[config.mk]
export PLATFORM = ihp-sg13g2
export DESIGN_NAME = bcd_scan_disp
export DESIGN_NICKNAME = d
export VERILOG_FILES = /design/src/rtl/bcd_scan_disp.sv
export SDC_FILE = /design/constraint.sdc
export NUM_CORES = 1
export LEC_CHECK = 0
export BUFFER_PORTS_ARGS = -buffer_cell sg13g2_buf_2
export CAP_MARGIN = 0
export CORE_AREA = 24 24 128 131
export CTS_BUF_LIST = sg13g2_buf_2
export CTS_CLUSTER_SIZE = 4
export DETAILED_ROUTE_END_ITERATION = 16
export DIE_AREA = 0 0 152 155
export PLACE_DENSITY = 0.78
export SLEW_MARGIN = 20
export SYNTH_ARGS = -nofsm -noshare
export SYNTH_HDL_FRONTEND = slang
export SYNTH_SLANG_ARGS = --single-unit
[constraint.sdc]
create_clock -name Clk -period 1 [get_ports Clk]
set_input_delay 0 -clock Clk [delete_from_list [all_inputs] [get_ports Clk]]
set_output_delay 0 -clock Clk [all_outputs]
set_load 0.01 [all_outputs]
[src/rtl/bcd_scan_disp.sv]
`default_nettype none
// ============================================================================
//  Module      : bcd_scan_disp
//  Description : Sequential binary-to-BCD converter (double dabble, one
//                iteration per clock) for a mod-120 count, followed by a
//                3-digit multiplexed active-low 7-segment scanner with
//                leading-zero blanking and a terminal-count decimal point.
//  Revision    : 1.0 - initial release
// ============================================================================
module bcd_scan_disp #(
    parameter int SCAN_DIV = 4
) (
    input  logic        Clk,
    input  logic        MR,
    input  logic [7:0]  Bin,
    input  logic        TCin,
    output logic [11:0] Bcd,
    output logic        Valid,
    output logic        Err,
    output logic [6:0]  Seg,
    output logic [2:0]  An,
    output logic        Dp
);

    localparam int c_PRE_W = (SCAN_DIV > 1) ? $clog2(SCAN_DIV) : 1;
    localparam logic [c_PRE_W-1:0] c_PRE_LAST = c_PRE_W'(SCAN_DIV - 1);
    localparam logic [6:0] c_SEG_BLANK = 7'b1111111;

    typedef enum logic [1:0] {
        ST_IDLE = 2'd0,
        ST_CONV = 2'd1,
        ST_DONE = 2'd2
    } state_t;

    // ------------------------------------------------------------------------
    // Converter state
    // ------------------------------------------------------------------------
    state_t        r_state;
    state_t        w_state_nxt;
    logic          w_capture;
    logic          r_force;
    logic [2:0]    r_iter;
    logic [7:0]    r_last;
    // {hundreds, tens, units, binary} working register
    logic [19:0]   r_shift;
    logic [19:0]   w_adj;
    logic [19:0]   w_dd;
    logic [11:0]   r_bcd;
    logic          r_valid;
    logic          r_err;

    // ------------------------------------------------------------------------
    // Scanner state
    // ------------------------------------------------------------------------
    logic [c_PRE_W-1:0] r_pre;
    logic [1:0]         r_idx;
    logic               r_tc;
    logic [6:0]         r_seg;
    logic [2:0]         r_an;
    logic               r_dp;
    logic [3:0]         w_nib;
    logic               w_blank;
    logic [6:0]         w_seg;
    logic [2:0]         w_an;

    // State register for the converter FSM
    always_ff @(posedge Clk or negedge MR) begin
        if (!MR) begin
            r_state <= ST_IDLE;
        end else begin
            r_state <= w_state_nxt;
        end
    end

    // Next-state logic; a capture happens on a new value or after reset
    always_comb begin
        w_state_nxt = r_state;
        w_capture   = 1'b0;
        case (r_state)
            ST_IDLE: begin
                if ((Bin != r_last) || r_force) begin
                    w_capture   = 1'b1;
                    w_state_nxt = ST_CONV;
                end
            end
            ST_CONV: begin
                if (r_iter == 3'd7) begin
                    w_state_nxt = ST_DONE;
                end
            end
            ST_DONE: begin
                w_state_nxt = ST_IDLE;
            end
            default: begin
                w_state_nxt = ST_IDLE;
            end
        endcase
    end

    // One double-dabble step: add 3 to BCD nibbles >= 5, then shift left
    always_comb begin
        w_adj          = r_shift;
        w_adj[11:8]    = (r_shift[11:8]  >= 4'd5) ? r_shift[11:8]  + 4'd3 : r_shift[11:8];
        w_adj[15:12]   = (r_shift[15:12] >= 4'd5) ? r_shift[15:12] + 4'd3 : r_shift[15:12];
        w_adj[19:16]   = (r_shift[19:16] >= 4'd5) ? r_shift[19:16] + 4'd3 : r_shift[19:16];
        w_dd           = w_adj << 1;
    end

    // Converter datapath: capture, iterate, then publish result with a pulse
    always_ff @(posedge Clk or negedge MR) begin
        if (!MR) begin
            r_force <= 1'b1;
            r_iter  <= 3'd0;
            r_last  <= 8'd0;
            r_shift <= 20'd0;
            r_bcd   <= 12'd0;
            r_valid <= 1'b0;
            r_err   <= 1'b0;
        end else begin
            r_valid <= 1'b0;
            case (r_state)
                ST_IDLE: begin
                    if (w_capture) begin
                        r_shift <= {12'd0, Bin};
                        r_last  <= Bin;
                        r_force <= 1'b0;
                        r_iter  <= 3'd0;
                    end
                end
                ST_CONV: begin
                    r_shift <= w_dd;
                    r_iter  <= r_iter + 3'd1;
                end
                ST_DONE: begin
                    r_bcd   <= r_shift[19:8];
                    r_err   <= (r_last > 8'd119);
                    r_valid <= 1'b1;
                end
                default: begin
                    r_valid <= 1'b0;
                end
            endcase
        end
    end

    // Digit select, blanking and segment decode for the current index
    always_comb begin
        w_nib   = r_bcd[3:0];
        w_blank = 1'b0;
        w_an    = 3'b111;
        case (r_idx)
            2'd0: begin
                w_nib = r_bcd[3:0];
                w_an  = 3'b110;
            end
            2'd1: begin
                w_nib   = r_bcd[7:4];
                w_blank = (r_bcd[11:8] == 4'd0) && (r_bcd[7:4] == 4'd0);
                w_an    = 3'b101;
            end
            2'd2: begin
                w_nib   = r_bcd[11:8];
                w_blank = (r_bcd[11:8] == 4'd0);
                w_an    = 3'b011;
            end
            default: begin
                w_blank = 1'b1;
            end
        endcase

        case (w_nib)
            4'd0:    w_seg = 7'b1000000;
            4'd1:    w_seg = 7'b1111001;
            4'd2:    w_seg = 7'b0100100;
            4'd3:    w_seg = 7'b0110000;
            4'd4:    w_seg = 7'b0011001;
            4'd5:    w_seg = 7'b0010010;
            4'd6:    w_seg = 7'b0000010;
            4'd7:    w_seg = 7'b1111000;
            4'd8:    w_seg = 7'b0000000;
            4'd9:    w_seg = 7'b0010000;
            default: w_seg = c_SEG_BLANK;
        endcase
        if (w_blank) begin
            w_seg = c_SEG_BLANK;
        end
    end

    // Scanner: prescaler, digit index and registered display drive
    always_ff @(posedge Clk or negedge MR) begin
        if (!MR) begin
            r_pre <= '0;
            r_idx <= 2'd0;
            r_tc  <= 1'b0;
            r_seg <= c_SEG_BLANK;
            r_an  <= 3'b111;
            r_dp  <= 1'b1;
        end else begin
            r_tc  <= TCin;
            r_seg <= w_seg;
            r_an  <= w_an;
            r_dp  <= !((r_idx == 2'd0) && r_tc);
            if (r_pre == c_PRE_LAST) begin
                r_pre <= '0;
                r_idx <= (r_idx == 2'd2) ? 2'd0 : r_idx + 2'd1;
            end else begin
                r_pre <= r_pre + c_PRE_W'(1);
            end
        end
    end

    assign Bcd   = r_bcd;
    assign Valid = r_valid;
    assign Err   = r_err;
    assign Seg   = r_seg;
    assign An    = r_an;
    assign Dp    = r_dp;

endmodule
`default_nettype wire

==> flow_metrics.env, run 1 <==
export IMPL_outcome="finished with violations"
export IMPL_violated_checks="fanout limit, setup timing"
export IMPL_final_period_utilization_pct=113.2
export IMPL_placement_cell_area_um2=6425
export IMPL_grt_overflow_total=0
export IMPL_floorplan_tapcells=0
export IMPL_cts_clock_pin_slew_for_the_worst_setup_and_hold_paths_ps=70
export IMPL_multi_input_comb_area_um2=2253
export IMPL_finish_instance_area_um2=7044
export IMPL_max_clock_path_buffers=2
export IMPL_area_growth_synth_to_finish_pct=24.42
export IMPL_cts_sinks=64
export IMPL_finalWeightedCongestion=0.5052
export IMPL_synthesis_area_per_instance_um2=18.32
export IMPL_setup_worst_path_start_class="register"
export IMPL_yosys_cell_types_count=31
export IMPL_sequential_power_share_pct=54.4
export IMPL_synthesis_area_um2=5661
export IMPL_die_height_um=155
export IMPL_detail_route_antenna_nets=0
export IMPL_power_density_nw_per_um2=1364
export IMPL_worstPathArrival_ps=1340
export IMPL_syn_nets=320
export IMPL_cts_htree_levels=4
export IMPL_final_setup_viol_count=36
export IMPL_grt_first_pass_wirelength_um=16120
export IMPL_rows=27
export IMPL_grt_setup_unrepaired="yes"
export IMPL_detail_route_vias_per_cell=5.735
export IMPL_clock_latency_on_the_worst_skew_pair_ps=330
export IMPL_postSynthCellCount=309
export IMPL_first_global_vias=2549
export IMPL_final_layout_size_suffix_gt1_share_pct=24.22
export IMPL_hp_class="in -> reg"
export IMPL_antenna_found_initial=0
export IMPL_routed_via_count=2558
export IMPL_timing_setup_critical_path_class="reg -> reg"
export IMPL_power_net_switching_mw=2.600
export IMPL_cp_end_kind="register"
export IMPL_max_freq_mhz=883.2
export IMPL_synth_sequential_area_ratio_pct=55.39
export IMPL_floorplan_initialDensity_pct=53.50
export IMPL_leakage_nw=267.6
export IMPL_globalRouteTotalUtil_pct=6.030
export IMPL_place_worst_setup_slack_ps=-142.4
export IMPL_data_required_time_of_the_critical_path_ps=1200
export IMPL_timing_max_transition_violations_final=0
export IMPL_boundaryPins=36
export IMPL_ir_worst_vdd_mv=20.77
export IMPL_route_final_wire_length_um=10230
export IMPL_setup_ws_ps=-132.2
export IMPL_dieArea_um2=23560
export IMPL_drt_iter0_drc=144
export IMPL_n_antenna_cell=0
export IMPL_final_min_clock_period_ps=1132
export IMPL_timing_reg2reg_setup_slack_ps=-130
export IMPL_timing_critical_path_fanout_max=8
export IMPL_place_inst=397
export IMPL_drt_pass1_iter_count=4
export IMPL_cts_inserted_buffers=17
export IMPL_seqCellArea_um2=3144
export IMPL_internal_cell_power_mw=7.009
export IMPL_worst_slew_pin_transition_ps=205.2
export IMPL_netSwitchingFraction_pct=27.05
export IMPL_slew_limit_headroom_pct=91.82
export IMPL_floorplan_die_width_um=152
export IMPL_clock_power_share_pct=12.6
export IMPL_final_cell_count_no_fill=446
export IMPL_avgRoutedWirePerCell_um=22.93
export IMPL_num_nets_final=444
export IMPL_max_cap_violations=0
export IMPL_clock_tree_root_cell="buf_2"
export IMPL_place_port_buffers=35
export IMPL_pwr_share_comb_pct=32.9
export IMPL_final_setup_skew_ps=15.56
export IMPL_post_dp_hpwl_um=7529
export IMPL_drv_fanout=1
export IMPL_cts_tree="built"
export IMPL_total_design_power_mw=9.609
export IMPL_grt_max_degree=17
export IMPL_drc=0
export IMPL_fin_worst_hold_slack_ps=42.40
export IMPL_coreArea_um2=10580
export IMPL_timing_final_hold_violations=0
export IMPL_yosysWarningCount=1
export IMPL_synth_seq_cells=64
export IMPL_n_fill_cell=512
export IMPL_postSynth_topFlopCell="dfrbpq_1"
sequential cells by signal, indices dropped and copies added, names as in the netlist:
| signal | cells |
|---|---|
| r_force | 1 |
| r_tc | 1 |
| r_shift | 20 |
| Dp | 1 |
| r_pre | 2 |
| Seg | 7 |
| r_idx | 2 |
| r_iter | 3 |
| An | 3 |
| Valid | 1 |
| r_last | 8 |
| r_state | 2 |
| Bcd | 12 |
| Err | 1 |
layer usage:
metal   vias up  GRT usage [%]  routed length [µm]
Metal1     1361              -                   -
Metal2     1142          16.54                5800
Metal3       55          8.473                4119
Metal4        0         0.1555                 307
Metal5        -              0                   0
final cells by class:
type | count | share of cell area, %
multi-input cells | 194 | 31.99
clock buffers | 32 | 4.122
inverters | 41 | 3.220
flip-flops and latches | 64 | 44.64
repair buffers | 115 | 16.02
final timing paths:
path,start,endpoint,cells after the start
worst max-delay path,r_last[4]$_DFFE_PN0P_,r_shift[13]$_DFFE_PN0P_,6
worst min-delay path,Bin[5],r_shift[5]$_DFFE_PN0P_,5
worst max register to register,r_last[4]$_DFFE_PN0P_,r_shift[13]$_DFFE_PN0P_,6
worst min register to register,r_tc$_DFF_PN0_,Dp$_DFF_PN1_,1
max in group asynchronous,MR,r_shift[11]$_DFFE_PN0P_,4
min in group asynchronous,MR,r_shift[2]$_DFFE_PN0P_,2
through the flow:
step	utilization [%]	setup TNS, ps
after floorplan	-	-845.9
after global placement	60.72	-1314
after detailed placement	60.72	-2235
after CTS	65.54	-2447
after global routing	66.56	-5960
final	66.56	-3343
placed cells by master (no fill, tap or decap), types with 3 or more instances in the layout:
| master | Yosys | layout |
|---|---|---|
| a221oi_1 | 8 | 8 |
| nand3_1 | 3 | 3 |
| nor2_1 | 31 | 28 |
| nand4_1 | 4 | 4 |
| o21ai_1 | 24 | 24 |
| xnor2_1 | 11 | 11 |
| dfrbpq_1 | 64 | 59 |
| or2_1 | 6 | 6 |
| and2_1 | 5 | 5 |
| a21o_1 | 10 | 10 |
| dlygate4sd3_1 | 0 | 11 |
| nor2_2 | 0 | 3 |
| nand2b_1 | 4 | 3 |
| buf_8 | 1 | 6 |
| a21oi_1 | 11 | 9 |
| inv_1 | 41 | 39 |
| buf_1 | 5 | 54 |
| buf_2 | 2 | 73 |
| dfrbpq_2 | 0 | 5 |
| buf_4 | 2 | 3 |
| a22oi_1 | 8 | 8 |
| mux2_1 | 32 | 29 |
| nand2_1 | 14 | 13 |
| mux2_2 | 2 | 5 |
| nor3_1 | 6 | 5 |
| nor4_1 | 5 | 4 |
| a21oi_2 | 1 | 3 |
kinds of logic (layout without fill, tap and decap cells):
group | count (synthesis) | after routing | share of synthesized area [%]
AND/OR/NAND/NOR | 85 | 85 | 12.79
flip-flops | 64 | 64 | 55.39
AO/OA/AOI/OAI | 63 | 63 | 11.95
buffers and inverters | 51 | 188 | 5.834
multiplexers | 34 | 34 | 10.96
XOR/XNOR | 12 | 12 | 3.077
synthesized netlist by cell type (2+ instances only):
library cell	n	area share, %
xnor2_1	11	2.8
nor2b_1	3	0.48
a221oi_1	8	2.1
buf_1	5	0.64
buf_4	2	0.51
nand2b_1	4	0.64
or2_1	6	0.96
a21oi_1	11	1.8
dfrbpq_1	64	55
and2_1	5	0.80
nand2_1	14	1.8
nand4_1	4	0.77
o21ai_1	24	3.8
mux2_1	32	10
nor3_1	6	0.96
a22oi_1	8	1.5
nor4_1	5	0.96
inv_1	41	3.9
mux2_2	2	0.71
buf_2	2	0.32
nand3_1	3	0.48
nor2_1	31	4.0
a21o_1	10	2.2
power groups by stage:
stage | combinational (mW) | clock [mW] | sequential (mW)
finish | 3.17 | 1.21 | 5.23
global route | 3.51 | 1.35 | 5.31
floorplan | 1.92 | 0 | 5.19
detailed placement | 2.95 | 0 | 5.28
global placement | 2.85 | 0 | 5.25
CTS | 3.05 | 1.24 | 5.22
worst max-delay path, stage by stage, from the launching register on:
cell      delay [ps]
dfrbpq_2         210
xnor2_1           90
nand4_1          170
nor3_2           150
a21o_2           190
buf_8            100
a21o_1           100
what timing repair did:
item                                    4_1_cts  5_1_grt
endpoints found under the hold margin        18        0
endpoints found under the setup margin       36       48
hold buffers                                 11        0
pin swaps                                    12        8
resized for setup                             6       20
setup buffers                                 3        3
Note: power is estimated with default switching activity, not from simulation.
==> run 2: changes to the inputs <==
Settings changed: CAP_MARGIN 0 to 20, CORE_AREA 24 24 128 131 to 18 18 122 125, DIE_AREA 0 0 152 155 to 0 0 140 143.
==> flow_metrics.env, run 2 (synthesis results as in run 1) <==
export IMPL_outcome="finished with violations"
export IMPL_violated_checks="fanout limit, setup timing"
export IMPL_pwr_share_comb_pct=32.6
export IMPL_ff2ff_path_depth=6
export IMPL_area_growth_synth_to_finish_pct=24.17
export IMPL_final_period_utilization_pct=113.8
export IMPL_worstHoldPathCells=2
export IMPL_route_metal4_wl_um=441
export IMPL_timing_hold_worst_endpoint="r_tc$_DFF_PN0_"
export IMPL_floorplan_tapcells=0
export IMPL_most_flops_register="r_shift"
export IMPL_critical_path_buf_inv_count=2
export IMPL_largest_reg_flops=20
export IMPL_netSwitchingFraction_pct=26.82
export IMPL_clock_power_share_pct=12.7
export IMPL_timing_setup_critical_path_class="reg -> reg"
export IMPL_worst_slew_pin_transition_ps=262.2
export IMPL_cts_inserted_buffers=17
export IMPL_detail_route_wirelength_metal2_um=5665
export IMPL_max_cap_violations=0
export IMPL_n_fill_cell=525
export IMPL_avgRoutedWirePerCell_um=22.38
export IMPL_internal_cell_power_mw=6.986
export IMPL_holdCritStartpoint="TCin"
export IMPL_slew_limit_headroom_pct=89.54
export IMPL_post_dp_hpwl_um=7346
export IMPL_n_antenna_cell=0
export IMPL_launch_instance_of_the_worst_register_to_register_path="r_idx[1]$_DFFE_PN0P_"
export IMPL_max_stage_delay_ps=240
export IMPL_num_nets_final=448
export IMPL_cp_end_kind="register"
export IMPL_power_net_switching_mw=2.560
export IMPL_leakage_nw=296.2
export IMPL_data_required_time_of_the_critical_path_ps=1190
export IMPL_final_min_clock_period_ps=1138
export IMPL_critPathTopFamily="compound AO/OA/AOI/OAI gates"
export IMPL_die_height_um=143
export IMPL_finish_instance_area_um2=7029
export IMPL_grt_max_degree=17
export IMPL_dieArea_um2=20020
export IMPL_place_port_buffers=35
export IMPL_grt_first_pass_wirelength_um=16090
export IMPL_clock_tree_root_cell="buf_2"
export IMPL_final_setup_skew_ps=13.43
export IMPL_globalRouteTotalUtil_pct=7.324
export IMPL_total_design_power_mw=9.546
export IMPL_rr_endpoint="Seg[2]$_DFF_PN1_"
export IMPL_placement_cell_area_um2=6465
export IMPL_metal3_wire_length_um=3906
export IMPL_detail_route_antenna_nets=0
export IMPL_setup_worst_path_start_class="register"
export IMPL_coreArea_um2=10970
export IMPL_first_global_vias=2508
export IMPL_cp_cell_sequence="buf_8 > mux2_1 > o21ai_1 > buf_1 > o21ai_1 > a21oi_1"
export IMPL_worstPathArrival_ps=1330
export IMPL_worst_path_max_delay_cell="dfrbpq_2"
export IMPL_cts_clock_pin_slew_for_the_worst_setup_and_hold_paths_ps=60
export IMPL_setup_ws_ps=-138.2
export IMPL_timing_reg2reg_setup_slack_ps=-140
export IMPL_drt_pass1_iter_count=4
export IMPL_timing_final_hold_violations=0
export IMPL_clock_latency_on_the_worst_skew_pair_ps=320
export IMPL_timing_critical_path_fanout_max=6
export IMPL_power_density_nw_per_um2=1358
export IMPL_layout_core_utilization_pct=64.05
export IMPL_route_final_wire_length_um=10070
export IMPL_routed_via_count=2580
export IMPL_cts_tree="built"
export IMPL_drv_fanout=1
export IMPL_mostFrequentLayoutCell="buf_2"
export IMPL_rows=28
export IMPL_final_setup_viol_count=36
export IMPL_floorplan_die_width_um=140
export IMPL_finalWeightedCongestion=0.4791
export IMPL_floorplan_initialDensity_pct=51.59
export IMPL_final_cell_mix="buf_2, dfrbpq_1, buf_1, inv_1, mux2_1"
export IMPL_detail_route_vias_per_cell=5.733
export IMPL_cts_sinks=64
export IMPL_drc=0
export IMPL_ir_worst_vdd_mv=17.74
export IMPL_drt_iter0_drc=242
export IMPL_hp_class="in -> reg"
export IMPL_antenna_found_initial=0
export IMPL_timing_max_transition_violations_final=0
export IMPL_critical_path_most_common_cell="o21ai_1"
export IMPL_sequential_power_share_pct=54.7
export IMPL_grt_setup_unrepaired="yes"
export IMPL_grt_overflow_total=0
export IMPL_boundaryPins=36
export IMPL_final_layout_size_suffix_gt1_share_pct=22.44
export IMPL_cts_htree_levels=4
export IMPL_max_freq_mhz=878.5
export IMPL_max_clock_path_buffers=2
run 2: cell count changes in the layout (fill, tap and decap cells not counted), moves of 2 or more:
cell,delta
buf_1,+4
buf_4,+3
a21oi_1,+2
a21oi_2,-2
buf_8,-2
inv_1,+2
inv_2,-2
run 2: how the worst max path moves through the flow:
| stage | from | end | cells past startpoint | slack, ps |
|---|---|---|---|---|
| 2_1_floorplan | r_last[5]$_DFFE_PN0P_ | r_iter[0]$_DFFE_PN0P_ | 7 | -80 |
| 3_3_place_gp | r_idx[1]$_DFFE_PN0P_ | Seg[3]$_DFF_PN1_ | 6 | -60 |
| 3_5_place_dp | r_idx[1]$_DFFE_PN0P_ | Seg[5]$_DFF_PN1_ | 6 | -100 |
| 4_1_cts | r_last[4]$_DFFE_PN0P_ | r_shift[15]$_DFFE_PN0P_ | 7 | -110 |
| 5_1_grt | r_last[4]$_DFFE_PN0P_ | r_shift[15]$_DFFE_PN0P_ | 7 | -250 |
| 6_report | r_idx[1]$_DFFE_PN0P_ | Seg[2]$_DFF_PN1_ | 6 | -140 |
run 2: final cells by class:
| class | instances | area, µm² | share of cell area, % |
|---|---|---|---|
| Inverter | 41 | 223.2 | 3.175 |
| Timing Repair Buffer | 119 | 1138 | 16.18 |
| Multi-Input combinational cell | 194 | 2235 | 31.80 |
| Sequential cell | 64 | 3143 | 44.71 |
| Clock buffer | 32 | 290.3 | 4.130 |
run 2: metrics by stage:
| step | hold WS [ps] | TNS [ps] | setup WS [ps] | std cells |
|---|---|---|---|---|
| after CTS | 114.3 | -2395 | -108.5 | 448 |
| after floorplan | 32.23 | -845.9 | -82.64 | 309 |
| after global placement | 92.21 | -723.4 | -59.00 | 401 |
| after detailed placement | 91.75 | -2024 | -99.91 | 401 |
| after global routing | 69.34 | -6656 | -249.1 | 450 |
| final | 140.1 | -3121 | -138.2 | 450 |
run 2: what timing repair did:
action / 4_1_cts / 5_1_grt
resized for setup: 5 / 7
setup buffers: 5 / 2
setup endpoints to repair: 36 / 43
hold buffers: 10 / 0
pin swaps: 12 / 3
hold endpoints to repair: 20 / 0
run 2: metal layers:
layer / track usage, % / share of wire, %
Metal5: 0 / 0.58
Metal4: 0.1446 / 4.4
Metal3: 10.10 / 39
Metal2: 20.55 / 56
run 2: power by group through the flow:
stage          Clock (mW)  Sequential (mW)  Combinational, mW
3_3_place_gp            0             5.24               2.87
2_1_floorplan           0             5.19               1.92
3_5_place_dp            0             5.27               2.97
4_1_cts              1.25             5.22               3.06
6_report             1.21             5.23               3.11
5_1_grt              1.38             5.31               3.45
run 2: worst register-to-register path, stage by stage, from the launching register on:
cell	delay [ps]
dfrbpq_2	240
buf_8	100
mux2_1	170
o21ai_1	240
buf_1	140
o21ai_1	50
a21oi_1	70
==> run 3: changes to the inputs <==
Settings changed: ABC_AREA from default to 1, CORE_AREA 18 18 122 125 to 18 18 123 126, DIE_AREA 0 0 140 143 to 0 0 141 144.
==> flow_metrics.env, run 3 <==
export IMPL_floorplan_initialDensity_pct=51.83
export IMPL_power_density_nw_per_um2=1270
export IMPL_worst_path_max_delay_cell="dfrbpq_2"
export IMPL_grt_max_degree=17
export IMPL_grt_overflow_total=0
export IMPL_worst_slew_pin_transition_ps=232.8
export IMPL_coreArea_um2=11080
export IMPL_max_stage_delay_ps=210
export IMPL_final_layout_size_suffix_gt1_share_pct=27.51
export IMPL_drc=0
export IMPL_cts_sinks=64
export IMPL_drv_fanout=1
export IMPL_pwr_share_comb_pct=33.9
export IMPL_postSynth_topFlopCell="dfrbpq_1"
export IMPL_slew_limit_headroom_pct=90.72
export IMPL_drt_pass1_iter_count=4
export IMPL_cts_inserted_buffers=17
export IMPL_critical_path_buf_inv_count=2
export IMPL_timing_critical_path_fanout_max=8
export IMPL_setup_worst_path_start_class="register"
export IMPL_detail_route_antenna_nets=0
export IMPL_timing_max_transition_violations_final=0
export IMPL_clock_latency_on_the_worst_skew_pair_ps=330
export IMPL_boundaryPins=36
export IMPL_layout_core_utilization_pct=63.78
export IMPL_ff2ff_path_depth=9
export IMPL_cts_htree_levels=4
export IMPL_syn_nets=384
export IMPL_antenna_found_initial=0
export IMPL_place_inst=457
export IMPL_timing_critical_path_depth=9
export IMPL_metal3_wire_length_um=3844
export IMPL_synth_top_area_cell="dfrbpq_1"
export IMPL_final_period_utilization_pct=110.5
export IMPL_first_global_vias=2634
export IMPL_largest_reg_flops=20
export IMPL_postSynthCellCount=373
export IMPL_post_synth_main_area_contributors="dfrbpq_1, nand2_1, nand3_1, nor2_1, o21ai_1"
export IMPL_max_cap_violations=0
export IMPL_outcome="finished with violations"
export IMPL_total_design_power_mw=8.969
export IMPL_detail_route_vias_per_cell=5.627
export IMPL_timing_setup_critical_path_class="reg -> reg"
export IMPL_place_worst_setup_slack_ps=-61.15
export IMPL_hp_class="in -> reg"
export IMPL_mostFrequentLayoutCell="buf_2"
export IMPL_die_height_um=144
export IMPL_synth_seq_cells=64
export IMPL_globalRouteTotalUtil_pct=7.025
export IMPL_synthDominantCellAreaShare_pct=54.62
export IMPL_route_final_wire_length_um=10170
export IMPL_synth_sequential_area_ratio_pct=54.62
export IMPL_grt_setup_unrepaired="yes"
export IMPL_clock_tree_root_cell="buf_2"
export IMPL_finish_instance_area_um2=7063
export IMPL_cp_end_kind="register"
export IMPL_most_flops_register="r_shift"
export IMPL_ir_worst_vdd_mv=18.74
export IMPL_floorplan_die_width_um=141
export IMPL_dieArea_um2=20300
export IMPL_drt_iter0_drc=201
export IMPL_yosys_cell_types_count=24
export IMPL_route_metal4_wl_um=394
export IMPL_num_nets_final=511
export IMPL_power_net_switching_mw=2.579
export IMPL_detail_route_wirelength_metal2_um=5926
export IMPL_post_dp_hpwl_um=6925
export IMPL_worstHoldPathCells=2
export IMPL_synthesis_area_per_instance_um2=15.39
export IMPL_top_layer="Metal4"
export IMPL_final_setup_skew_ps=14.63
export IMPL_leakage_nw=292.0
export IMPL_final_min_clock_period_ps=1105
export IMPL_cts_tree="built"
export IMPL_setup_ws_ps=-104.7
export IMPL_cp_cell_sequence="xnor2_1 > nand2_2 > nor2b_2 > nand3_1 > buf_2 > nand2_2 > buf_8 > nand2_2 > o21ai_1"
export IMPL_internal_cell_power_mw=6.389
export IMPL_synth_top_cells_by_count="dfrbpq_1, nand2_1, nor2_1"
export IMPL_area_growth_synth_to_finish_pct=23.04
export IMPL_placement_cell_area_um2=6407
export IMPL_sequential_power_share_pct=56.2
export IMPL_tns_ps=-2549
export IMPL_finalWeightedCongestion=0.4651
export IMPL_yosysWarningCount=1
export IMPL_routed_via_count=2802
export IMPL_netSwitchingFraction_pct=28.76
export IMPL_final_cell_count_no_fill=498
export IMPL_max_freq_mhz=905.2
export IMPL_synthesis_area_um2=5741
export IMPL_floorplan_tapcells=0
export IMPL_worstPathArrival_ps=1310
export IMPL_data_required_time_of_the_critical_path_ps=1210
export IMPL_n_antenna_cell=0
export IMPL_timing_final_hold_violations=0
export IMPL_fin_worst_hold_slack_ps=136.9
export IMPL_max_clock_path_buffers=2
export IMPL_avgRoutedWirePerCell_um=20.41
export IMPL_final_cell_mix="buf_2, dfrbpq_1, buf_1, nand2_1, nand3_1"
export IMPL_violated_checks="fanout limit, setup timing"
export IMPL_clock_power_share_pct=9.9
export IMPL_rows=28
export IMPL_final_setup_viol_count=37
export IMPL_grt_first_pass_wirelength_um=16190
export IMPL_cts_clock_pin_slew_for_the_worst_setup_and_hold_paths_ps=70
export IMPL_critPathTopFamily="simple AND/OR/NAND/NOR gates"
export IMPL_synthMostInstantiatedCell="dfrbpq_1"
export IMPL_critical_path_most_common_cell="nand2_2"
export IMPL_place_port_buffers=35
[run 3: changes by cell type after synthesis, sizes merged, moves of 11 or more]
cell | previous run | this run
a21o | 11 | 0
a21oi | 12 | 24
mux2 | 34 | 3
nand2 | 14 | 74
nand3 | 3 | 40
nor2 | 31 | 50
[run 3: kinds of logic after synthesis]
group	Yosys count	synth area share, %
compound gates	53	8.437
xor+xnor	6	1.517
buf+inv	58	7.491
flops	64	54.62
mux	3	0.9482
simple gates	189	26.99
[run 3: worst paths after layout]
kind	startpoint	end	slack, ps
min reg2reg	r_tc$_DFF_PN0_	Dp$_DFF_PN1_	270
min	TCin	r_tc$_DFF_PN0_	140
max	r_last[3]$_DFFE_PN0P_	r_last[1]$_DFFE_PN0P_	-100
max reg2reg	r_last[3]$_DFFE_PN0P_	r_last[1]$_DFFE_PN0P_	-100
min in group asynchronous	MR	r_shift[4]$_DFFE_PN0P_	310
max in group asynchronous	MR	Seg[5]$_DFF_PN1_	320
[run 3: power groups by stage]
stage          Sequential, mW  Combinational, mW  Clock, mW
6_report                 5.04               3.04      0.889
3_3_place_gp             5.04               2.53          0
2_1_floorplan            5.04               1.74          0
4_1_cts                  5.01               2.80      0.911
3_5_place_dp             5.06               2.61          0
5_1_grt                  5.11               3.37       1.02
[run 3: timing repair]
item                                    in CTS  in global routing
hold buffers                                10                  0
setup buffers                                5                 12
resized for setup                           15                 43
endpoints found under the hold margin       19                  0
pin swaps                                    2                 25
endpoints found under the setup margin      36                 41
[run 3: area by class of cell]
cell class | instances | area (µm²)
multi-input cells | 251 | 2332
inverters | 49 | 290.3
clock buffers | 17 | 154.2
flip-flops and latches | 64 | 3146
repair buffers | 117 | 1141
fillers | 574 | 4012
[run 3: metal layers]
metal	vias to the layer above	global-route usage (%)
Metal5	-	0
Metal4	0	0.1560
Metal3	74	9.688
Metal2	1236	19.30
Metal1	1492	-
